## config.mk

```make
export PLATFORM = asap7
export DESIGN_NAME = qm_tx
export DESIGN_NICKNAME = d
export VERILOG_FILES = /design/src/rtl/qm_tx_pkg.sv /design/src/rtl/qm_tx.sv
export SDC_FILE = /design/constraint.sdc
export NUM_CORES = 1
export LEC_CHECK = 0
export BUFFER_PORTS_ARGS = -buffer_cell BUFx2_ASAP7_75t_R
export CORE_ASPECT_RATIO = 1.1
export CORE_MARGIN = 1
export CORE_UTILIZATION = 60
export CORNER = TC
export CTS_CLUSTER_SIZE = 30
export DETAILED_ROUTE_END_ITERATION = 7
export GPL_TIMING_DRIVEN = 0
export MAX_ROUTING_LAYER = M5
export PLACE_DENSITY = 0.84
export REMOVE_ABC_BUFFERS = 1
export SETUP_SLACK_MARGIN = 20.0
export SYNTH_ARGS = -nofsm -noshare
export SYNTH_HDL_FRONTEND = slang
export SYNTH_SLANG_ARGS = --single-unit
```

## constraint.sdc

```tcl
# times in ps, capacitances in fF
create_clock -name clk -period 960 [get_ports clk]
set_input_delay 192 -clock clk [delete_from_list [all_inputs] [get_ports clk]]
set_output_delay 192 -clock clk [all_outputs]
set_load 5 [all_outputs]
```

## src/rtl/qm_tx_pkg.sv

```systemverilog
// Shared definitions for the queue-manager transmit sequencer.
package qm_tx_pkg;

  localparam int LEN_W       = 12;
  localparam int IFG_DEF     = 12;
  localparam int MAX_LEN_DEF = 1518;

  typedef enum logic [2:0] {
    ST_IDLE  = 3'd0,
    ST_LEN   = 3'd1,
    ST_XMIT  = 3'd2,
    ST_DRAIN = 3'd3,
    ST_GAP   = 3'd4
  } state_e;

  function automatic logic [15:0] sat_inc16(input logic [15:0] v);
    return (v == 16'hFFFF) ? v : v + 16'd1;
  endfunction

endpackage

```

## src/rtl/qm_tx.sv

```systemverilog
// Pulls frame descriptors and bytes from the queue-manager FIFOs and streams
// frames to the egress MAC, discarding empty and oversize frames.
//
// state | meaning
// IDLE  | wait for a queued pointer while the MAC is ready; read it
// LEN   | pointer data valid; classify length
// XMIT  | read len bytes, each forwarded one cycle later
// DRAIN | read and discard len bytes of an oversize frame
// GAP   | inter-frame gap (first cycle overlaps the last forwarded byte)
module qm_tx
  import qm_tx_pkg::*;
#(
  parameter int IFG     = IFG_DEF,
  parameter int MAX_LEN = MAX_LEN_DEF
) (
  input  logic        clk,
  input  logic        rst,
  input  logic        ptr_fifo_empty,
  output logic        ptr_fifo_rd,
  input  logic [15:0] ptr_fifo_dout,
  output logic        data_fifo_rd,
  input  logic [7:0]  data_fifo_dout,
  input  logic        tx_rdy,
  output logic        tx_dv,
  output logic        tx_sof,
  output logic        tx_eof,
  output logic [7:0]  tx_data,
  output logic [15:0] frame_cnt,
  output logic [15:0] drop_cnt
);

  state_e             state_q, state_d;
  logic [LEN_W-1:0]   len_q;
  logic [LEN_W-1:0]   rd_cnt_q;
  logic [15:0]        gap_q;
  logic               tx_dv_q, tx_sof_q, tx_eof_q;
  logic [15:0]        frame_cnt_q, drop_cnt_q;

  logic [LEN_W-1:0]   len_in;
  logic               len_zero, len_big, last_rd, start_ok;
  logic               unused_ptr_hi;

  assign len_in        = ptr_fifo_dout[LEN_W-1:0];
  assign unused_ptr_hi = ^ptr_fifo_dout[15:LEN_W];
  assign len_zero      = (len_in == '0);
  assign len_big       = (int'({20'd0, len_in}) > MAX_LEN);
  assign last_rd       = (rd_cnt_q == len_q - LEN_W'(1));
  assign start_ok      = !ptr_fifo_empty && tx_rdy;

  always_ff @(posedge clk) begin
    if (rst) state_q <= ST_IDLE;
    else     state_q <= state_d;
  end

  always_comb begin
    state_d = state_q;
    case (state_q)
      ST_IDLE:  if (start_ok) state_d = ST_LEN;
      ST_LEN: begin
        if (len_zero)     state_d = ST_GAP;
        else if (len_big) state_d = ST_DRAIN;
        else              state_d = ST_XMIT;
      end
      ST_XMIT,
      ST_DRAIN: if (last_rd) state_d = ST_GAP;
      ST_GAP:   if (gap_q == 16'd0) state_d = ST_IDLE;
      default:  state_d = ST_IDLE;
    endcase
  end

  // Read strobes are gated by rst so nothing is pulled from the FIFOs while they clear.
  always_comb begin
    ptr_fifo_rd  = 1'b0;
    data_fifo_rd = 1'b0;
    if (!rst) begin
      ptr_fifo_rd  = (state_q == ST_IDLE) && start_ok;
      data_fifo_rd = (state_q == ST_XMIT) || (state_q == ST_DRAIN);
    end
    tx_dv     = tx_dv_q;
    tx_sof    = tx_sof_q;
    tx_eof    = tx_eof_q;
    tx_data   = tx_dv_q ? data_fifo_dout : 8'h00;
    frame_cnt = frame_cnt_q;
    drop_cnt  = drop_cnt_q;
  end

  always_ff @(posedge clk) begin
    if (rst) begin
      len_q       <= '0;
      rd_cnt_q    <= '0;
      gap_q       <= 16'd0;
      tx_dv_q     <= 1'b0;
      tx_sof_q    <= 1'b0;
      tx_eof_q    <= 1'b0;
      frame_cnt_q <= 16'd0;
      drop_cnt_q  <= 16'd0;
    end else begin
      tx_dv_q  <= (state_q == ST_XMIT);
      tx_sof_q <= (state_q == ST_XMIT) && (rd_cnt_q == '0);
      tx_eof_q <= (state_q == ST_XMIT) && last_rd;
      case (state_q)
        ST_LEN: begin
          len_q    <= len_in;
          rd_cnt_q <= '0;
          if (len_zero || len_big) drop_cnt_q <= sat_inc16(drop_cnt_q);
          if (len_zero) gap_q <= 16'(IFG);
        end
        ST_XMIT: begin
          rd_cnt_q <= rd_cnt_q + LEN_W'(1);
          if (last_rd) begin
            gap_q       <= 16'(IFG);
            frame_cnt_q <= sat_inc16(frame_cnt_q);
          end
        end
        ST_DRAIN: begin
          rd_cnt_q <= rd_cnt_q + LEN_W'(1);
          if (last_rd) gap_q <= 16'(IFG);
        end
        ST_GAP: if (gap_q != 16'd0) gap_q <= gap_q - 16'd1;
        default: ;
      endcase
    end
  end

endmodule

```

==> results.json, run 1 <==
{
  "end_kind": "output port",
  "crit_arrival_ps": 439,
  "maxSlewViolCount": 0,
  "final_nets": 616,
  "vdd_ir_drop_max_mv": 1.865,
  "initial_core_util_pct": 61.76,
  "path_clk_slew_ps": 25,
  "wl_m2_um": 471,
  "final.fill_count": 548,
  "gp_congestion": 0.5835,
  "ant_nets": 0,
  "row_count": 40,
  "worstReg2RegStart": "state_q[1]",
  "grt_pass1_wl_um": 2091,
  "core_region_area_um2": 108.5,
  "dr.pass1.iters": 4,
  "syn_area_um2": 67.00,
  "crit_path_top_delay_cell": "BUFx2",
  "area_growth_pct": 12.19,
  "hold_depth": 1,
  "cts_resized": 0,
  "timing.rr.end": "drop_cnt[0]",
  "gr-usage-all-layers_pct": 13.03,
  "drv_cap": 0,
  "final.setup_skew_ps": 4.534,
  "num_vias": 4939,
  "cts_tree": "built",
  "status": "complete, no violations",
  "drt_wl_total_um": 1261,
  "cts-root-buf": "BUFx4",
  "drt_iter0_drc": 101,
  "grt_overflow": 0,
  "slew_headroom_pct": 47.12,
  "leakage_nw": 71.70,
  "crit_type": "in -> out",
  "diodes": 0,
  "min_to": "frame_cnt[15]",
  "crit_top_cell": "BUFx2",
  "rr_worst_depth": 7,
  "max_stage_delay_ps": 63,
  "worstSkewPairLatency_ps": 65,
  "setup_viol": 0,
  "netlist.top_cell.by_area": "DFFHQNx1",
  "drive_above_1_share_pct": 34.91,
  "grt_max_degree": 43,
  "wl_per_cell_um": 1.874,
  "min_from": "frame_cnt[15]",
  "cts_buffers": 9,
  "ys_seq_area_share_pct": 33.95,
  "synth_seq_cells": 78,
  "cp.required_ps": 768,
  "ys_top_cells_by_area": "DFFHQNx1, INVx1, OA211x2",
  "fin_crit_sh_pct": 65.73,
  "drc_errors": 0,
  "hpwl_um": 928.8,
  "numPortBuffers": 68,
  "postLayoutCoreUtil_pct": 69.29,
  "grt_pass1_vias": 4684,
  "hold_viol": 0,
  "io-pin-count": 73,
  "syn_inst": 533,
  "finalInstanceArea_um2": 75.16,
  "yosysWarnings": 1,
  "worst_pin_slew_ps": 169.2,
  "cp-start-kind": "primary input",
  "yosysTopAreaCellShare_pct": 33.95,
  "syn_area_per_cell_um2": 0.1257,
  "critPathMaxFanout": 42,
  "yosys.cell_types.count": 36,
  "dp_cells": 657,
  "cts_buffer_depth": 2,
  "timing.reg2reg.setup_slack_ps": 500,
  "final-instance-count-excl-fill": 673,
  "die-area_um2": 158.0,
  "rsz0062_at_grt": "no",
  "vias_per_cell": 7.339,
  "wl_m4_um": 96,
  "wl_m3_um": 663,
  "p_per_area_nw_per_um2": 3670,
  "fin_crit_ps": 631.0,
  "hp-class": "reg -> reg",
  "cts.htree.levels": 3,
  "die_w_um": 12.08,
  "postCtsHoldBufs": 0,
  "cts_setup_buffers": 0,
  "die_height_um": 13.08,
  "clock_sinks": 78,
  "fmax_ghz": 1.585,
  "cp_cell_sequence": "BUFx2, INVx2, BUFx16f, AND4x1, BUFx2",
  "fin_tns_setup_ps": 0,
  "place_area_um2": 72.59
}
layout make-up:
class	instances	area, um2	area share, %
tap	80	2.333	3.104
timing repair buffer	69	5.278	7.022
multi-input combinational	360	39.16	52.10
inverter	70	3.076	4.093
sequential	78	22.74	30.26
clock inverter	2	0.1458	0.1940
clock buffer	14	2.420	3.220
synth_stat cells:
cell type	count
AO31x2	2
AND3x1	29
OA31x2	3
NAND3x2	1
XNOR2x2	14
INVx1	70
AO22x1	2
NAND3x1	2
XOR2x2	11
DFFHQNx1	78
OAI22x1	2
XOR2x1	1
OR4x1	13
OA211x2	26
NOR3x1	9
AOI221x1	1
OAI21x1	16
BUFx4f	1
AOI211x1	3
AOI21x1	22
AND2x2	31
BUFx2	21
AO32x1	10
AND5x2	1
AND3x2	1
AND4x1	22
OR5x1	5
NAND2x1	29
OR2x2	12
BUFx6f	2
BUFx3	1
OR3x1	24
OA21x2	19
AND5x1	6
AO21x1	24
NOR2x1	19
per-layer routing:
metal / vias up / part of all wire [%] / global-route usage (%)
M1: 1977 / - / -
M2: 2680 / 37 / 21.00
M3: 246 / 53 / 22.06
M4: 36 / 7.6 / 2.440
M5: 0 / 2.3 / 2.878
M6: 0 / 0 / -
M7: - / 0 / -
sequential cells by signal, summed over array words and instances, names as in the netlist:
register   count
frame_cnt     16
drop_cnt      16
state_q        3
len_q         12
tx_sof         1
tx_dv          1
tx_eof         1
rd_cnt_q      12
gap_q         16
cell families after synthesis:
| logic type | after synthesis | synth area share [%] |
|---|---|---|
| simple gates | 204 | 29.71 |
| compound gates | 130 | 22.50 |
| buf+inv | 95 | 7.595 |
| flops | 78 | 33.95 |
| xor+xnor | 26 | 6.246 |
cells in the final DEF (no fill, tap or decap), types with 6 or more instances in the layout:
master     n
AO21x1    24
NOR2x1    19
AO32x1    10
AOI21x1   22
BUFx4      9
AND5x1     6
DFFHQNx1  78
OR2x2     12
AND2x2    31
OAI21x1   16
XOR2x2    11
AND4x1    22
BUFx2     69
OR4x1     13
OA211x2   26
INVx1     69
OA21x2    19
XNOR2x2   14
OR3x1     24
NAND2x1   29
NOR3x1     9
AND3x1    29
stage by stage:
| stage | hold slack (ps) | power [mW] | worst slack [ps] |
|---|---|---|---|
| finish | 58.55 | 0.2759 | 329.0 |
| global route | 60.68 | 0.2831 | 322.2 |
| CTS | 59.02 | 0.2760 | 333.7 |
| detailed placement | 59.08 | 0.1929 | 332.8 |
| global placement | 58.27 | 0.1912 | 218.1 |
| floorplan | 53.65 | 0.1818 | 396.1 |
worst max-delay path, delay by kind of cell:
family | cells | cell delay (ps)
buffers and inverters | 4 | 194
and+or+nand+nor | 1 | 34
where the power goes:
part / switching [mW] / internal [mW]
clock network: 0.0349 / 0.0516
logic: 0.0413 / 0.0383
registers: 0.00676 / 0.103
how the worst max path moves through the flow:
| stage | start | end | slack, ps | cells after the start |
|---|---|---|---|---|
| after global placement | rst | ptr_fifo_rd | 218 | 4 |
| after detailed placement | rst | ptr_fifo_rd | 333 | 5 |
| after floorplan | rst | ptr_fifo_rd | 396 | 2 |
| final | rst | ptr_fifo_rd | 329 | 5 |
| after global routing | rst | ptr_fifo_rd | 322 | 5 |
| after CTS | rst | ptr_fifo_rd | 334 | 5 |
Power figures use the tool's default switching activity.
==> run 2, diff against run 1 <==
Settings changed: CORE_UTILIZATION 60 to 58, PLACE_DENSITY 0.84 to 0.82.
Clock period 960 ps to 625 ps, I/O delays scaled along.
==> run 2 against run 1 <==
  * Clock power grew 36%
  * Critical endpoint unchanged
  * Final area decreased by 0.41%
  * Via count shrank 0.99%
  * Largest cell class unchanged
  * Global-route usage decreased by 0.81 points
  * Critical path type unchanged
==> results.json, run 2 (synthesis gave the netlist of run 1 again) <==
{
  "status": "complete, no violations",
  "core_region_area_um2": 113.0,
  "num_vias": 4890,
  "grt_overflow": 0,
  "dr.pass1.iters": 4,
  "wl_m3_um": 630,
  "drt_wl_total_um": 1243,
  "setup_viol": 0,
  "seqPwrFrac_pct": 41.1,
  "cts-root-buf": "BUFx4",
  "gr-usage-all-layers_pct": 12.22,
  "hpwl_um": 921.9,
  "slew_headroom_pct": 46.01,
  "fin_crit_sh_pct": 80.81,
  "intPower_mw": 0.2846,
  "final.setup_skew_ps": 3.985,
  "wl_m4_um": 100,
  "p_sw_share_pct": 30.61,
  "grt_pass1_wl_um": 2061,
  "initial_core_util_pct": 59.30,
  "maxSlewViolCount": 0,
  "clock_sinks": 78,
  "path_clk_slew_ps": 24,
  "cts.htree.levels": 3,
  "die_height_um": 13.27,
  "postCtsHoldBufs": 0,
  "postLayoutCoreUtil_pct": 66.25,
  "rsz0062_at_grt": "no",
  "die-area_um2": 162.5,
  "routed.top_layer": "M5",
  "worst_pin_slew_ps": 172.8,
  "ant_nets": 0,
  "cts_buffer_depth": 2,
  "wl_per_cell_um": 1.844,
  "critPathMaxFanout": 38,
  "end_kind": "output port",
  "fin_tns_setup_ps": 0,
  "cts_resized": 0,
  "numPortBuffers": 68,
  "row_count": 41,
  "cts_setup_buffers": 0,
  "cp.required_ps": 500,
  "drive_above_1_share_pct": 34.80,
  "drc_errors": 0,
  "hp-class": "reg -> reg",
  "diodes": 0,
  "io-pin-count": 73,
  "cts_tree": "built",
  "drt_iter0_drc": 119,
  "cts_buffers": 9,
  "crit_arrival_ps": 380,
  "vias_per_cell": 7.255,
  "switchingPower_mw": 0.1256,
  "leakage_nw": 71.10,
  "wl_m2_um": 483,
  "vdd_ir_drop_max_mv": 2.209,
  "drv_cap": 0,
  "p_per_area_nw_per_um2": 5481,
  "comb_power_share_pct": 30.0,
  "cp-start-kind": "primary input",
  "crit_type": "in -> out",
  "p_clk_share_pct": 28.9,
  "fmax_ghz": 1.980,
  "final_nets": 616,
  "fin_crit_ps": 505.1,
  "final_common_cell": "DFFHQNx1",
  "area_growth_pct": 11.73,
  "die_w_um": 12.25,
  "final_cell_mix": "DFFHQNx1, INVx1, BUFx2",
  "grt_pass1_vias": 4628,
  "worstSkewPairLatency_ps": 63,
  "grt_max_degree": 39,
  "gp_congestion": 0.5717,
  "hold_viol": 0
}
[run 2: worst paths after layout]
| check | start | end | slack, ps | cells past startpoint |
|---|---|---|---|---|
| max reg2reg | len_q[0] | frame_cnt[0] | 169 | 7 |
| min reg2reg | frame_cnt[15] | frame_cnt[15] | 58 | 1 |
| max | rst | ptr_fifo_rd | 120 | 5 |
| min | frame_cnt[15] | frame_cnt[15] | 58 | 1 |
[run 2: through the flow]
step	hold WS [ps]	cells	power, mW	instance area (um2)	worst slack [ps]
after floorplan	53.65	508	0.2792	64.97	195.1
after global placement	57.04	658	0.2942	72.32	17.57
after detailed placement	58.10	659	0.2967	72.65	125.5
after CTS	58.17	674	0.4105	74.85	125.4
after global routing	61.90	674	0.4207	74.85	115.6
final	57.75	674	0.4103	74.85	119.9
[run 2: layout make-up]
type	count	area [um2]
multi-input combinational	360	39.16
fill	596	38.13
sequential	78	22.74
timing repair buffer	69	5.278
inverter	70	3.076
tap	82	2.391
clock buffer	15	2.202
[run 2: power by group through the flow]
stage | Combinational, mW | Clock, mW | Sequential [mW]
4_1_cts | 0.123 | 0.119 | 0.169
3_3_place_gp | 0.119 | 0 | 0.175
2_1_floorplan | 0.106 | 0 | 0.173
3_5_place_dp | 0.122 | 0 | 0.175
5_1_grt | 0.128 | 0.124 | 0.169
6_report | 0.123 | 0.118 | 0.169
[run 2: critical path, cell delays in order]
cell	delay, ps
BUFx2	63
INVx2	68
BUFx16f	40
AND4x1	35
BUFx2	28
[run 2: metal layers]
layer,GRT usage [%],vias to the layer above
M1,-,1975
M2,21.02,2642
M3,19.49,239
M4,2.626,34
M5,2.363,0
M6,-,0
M7,-,-
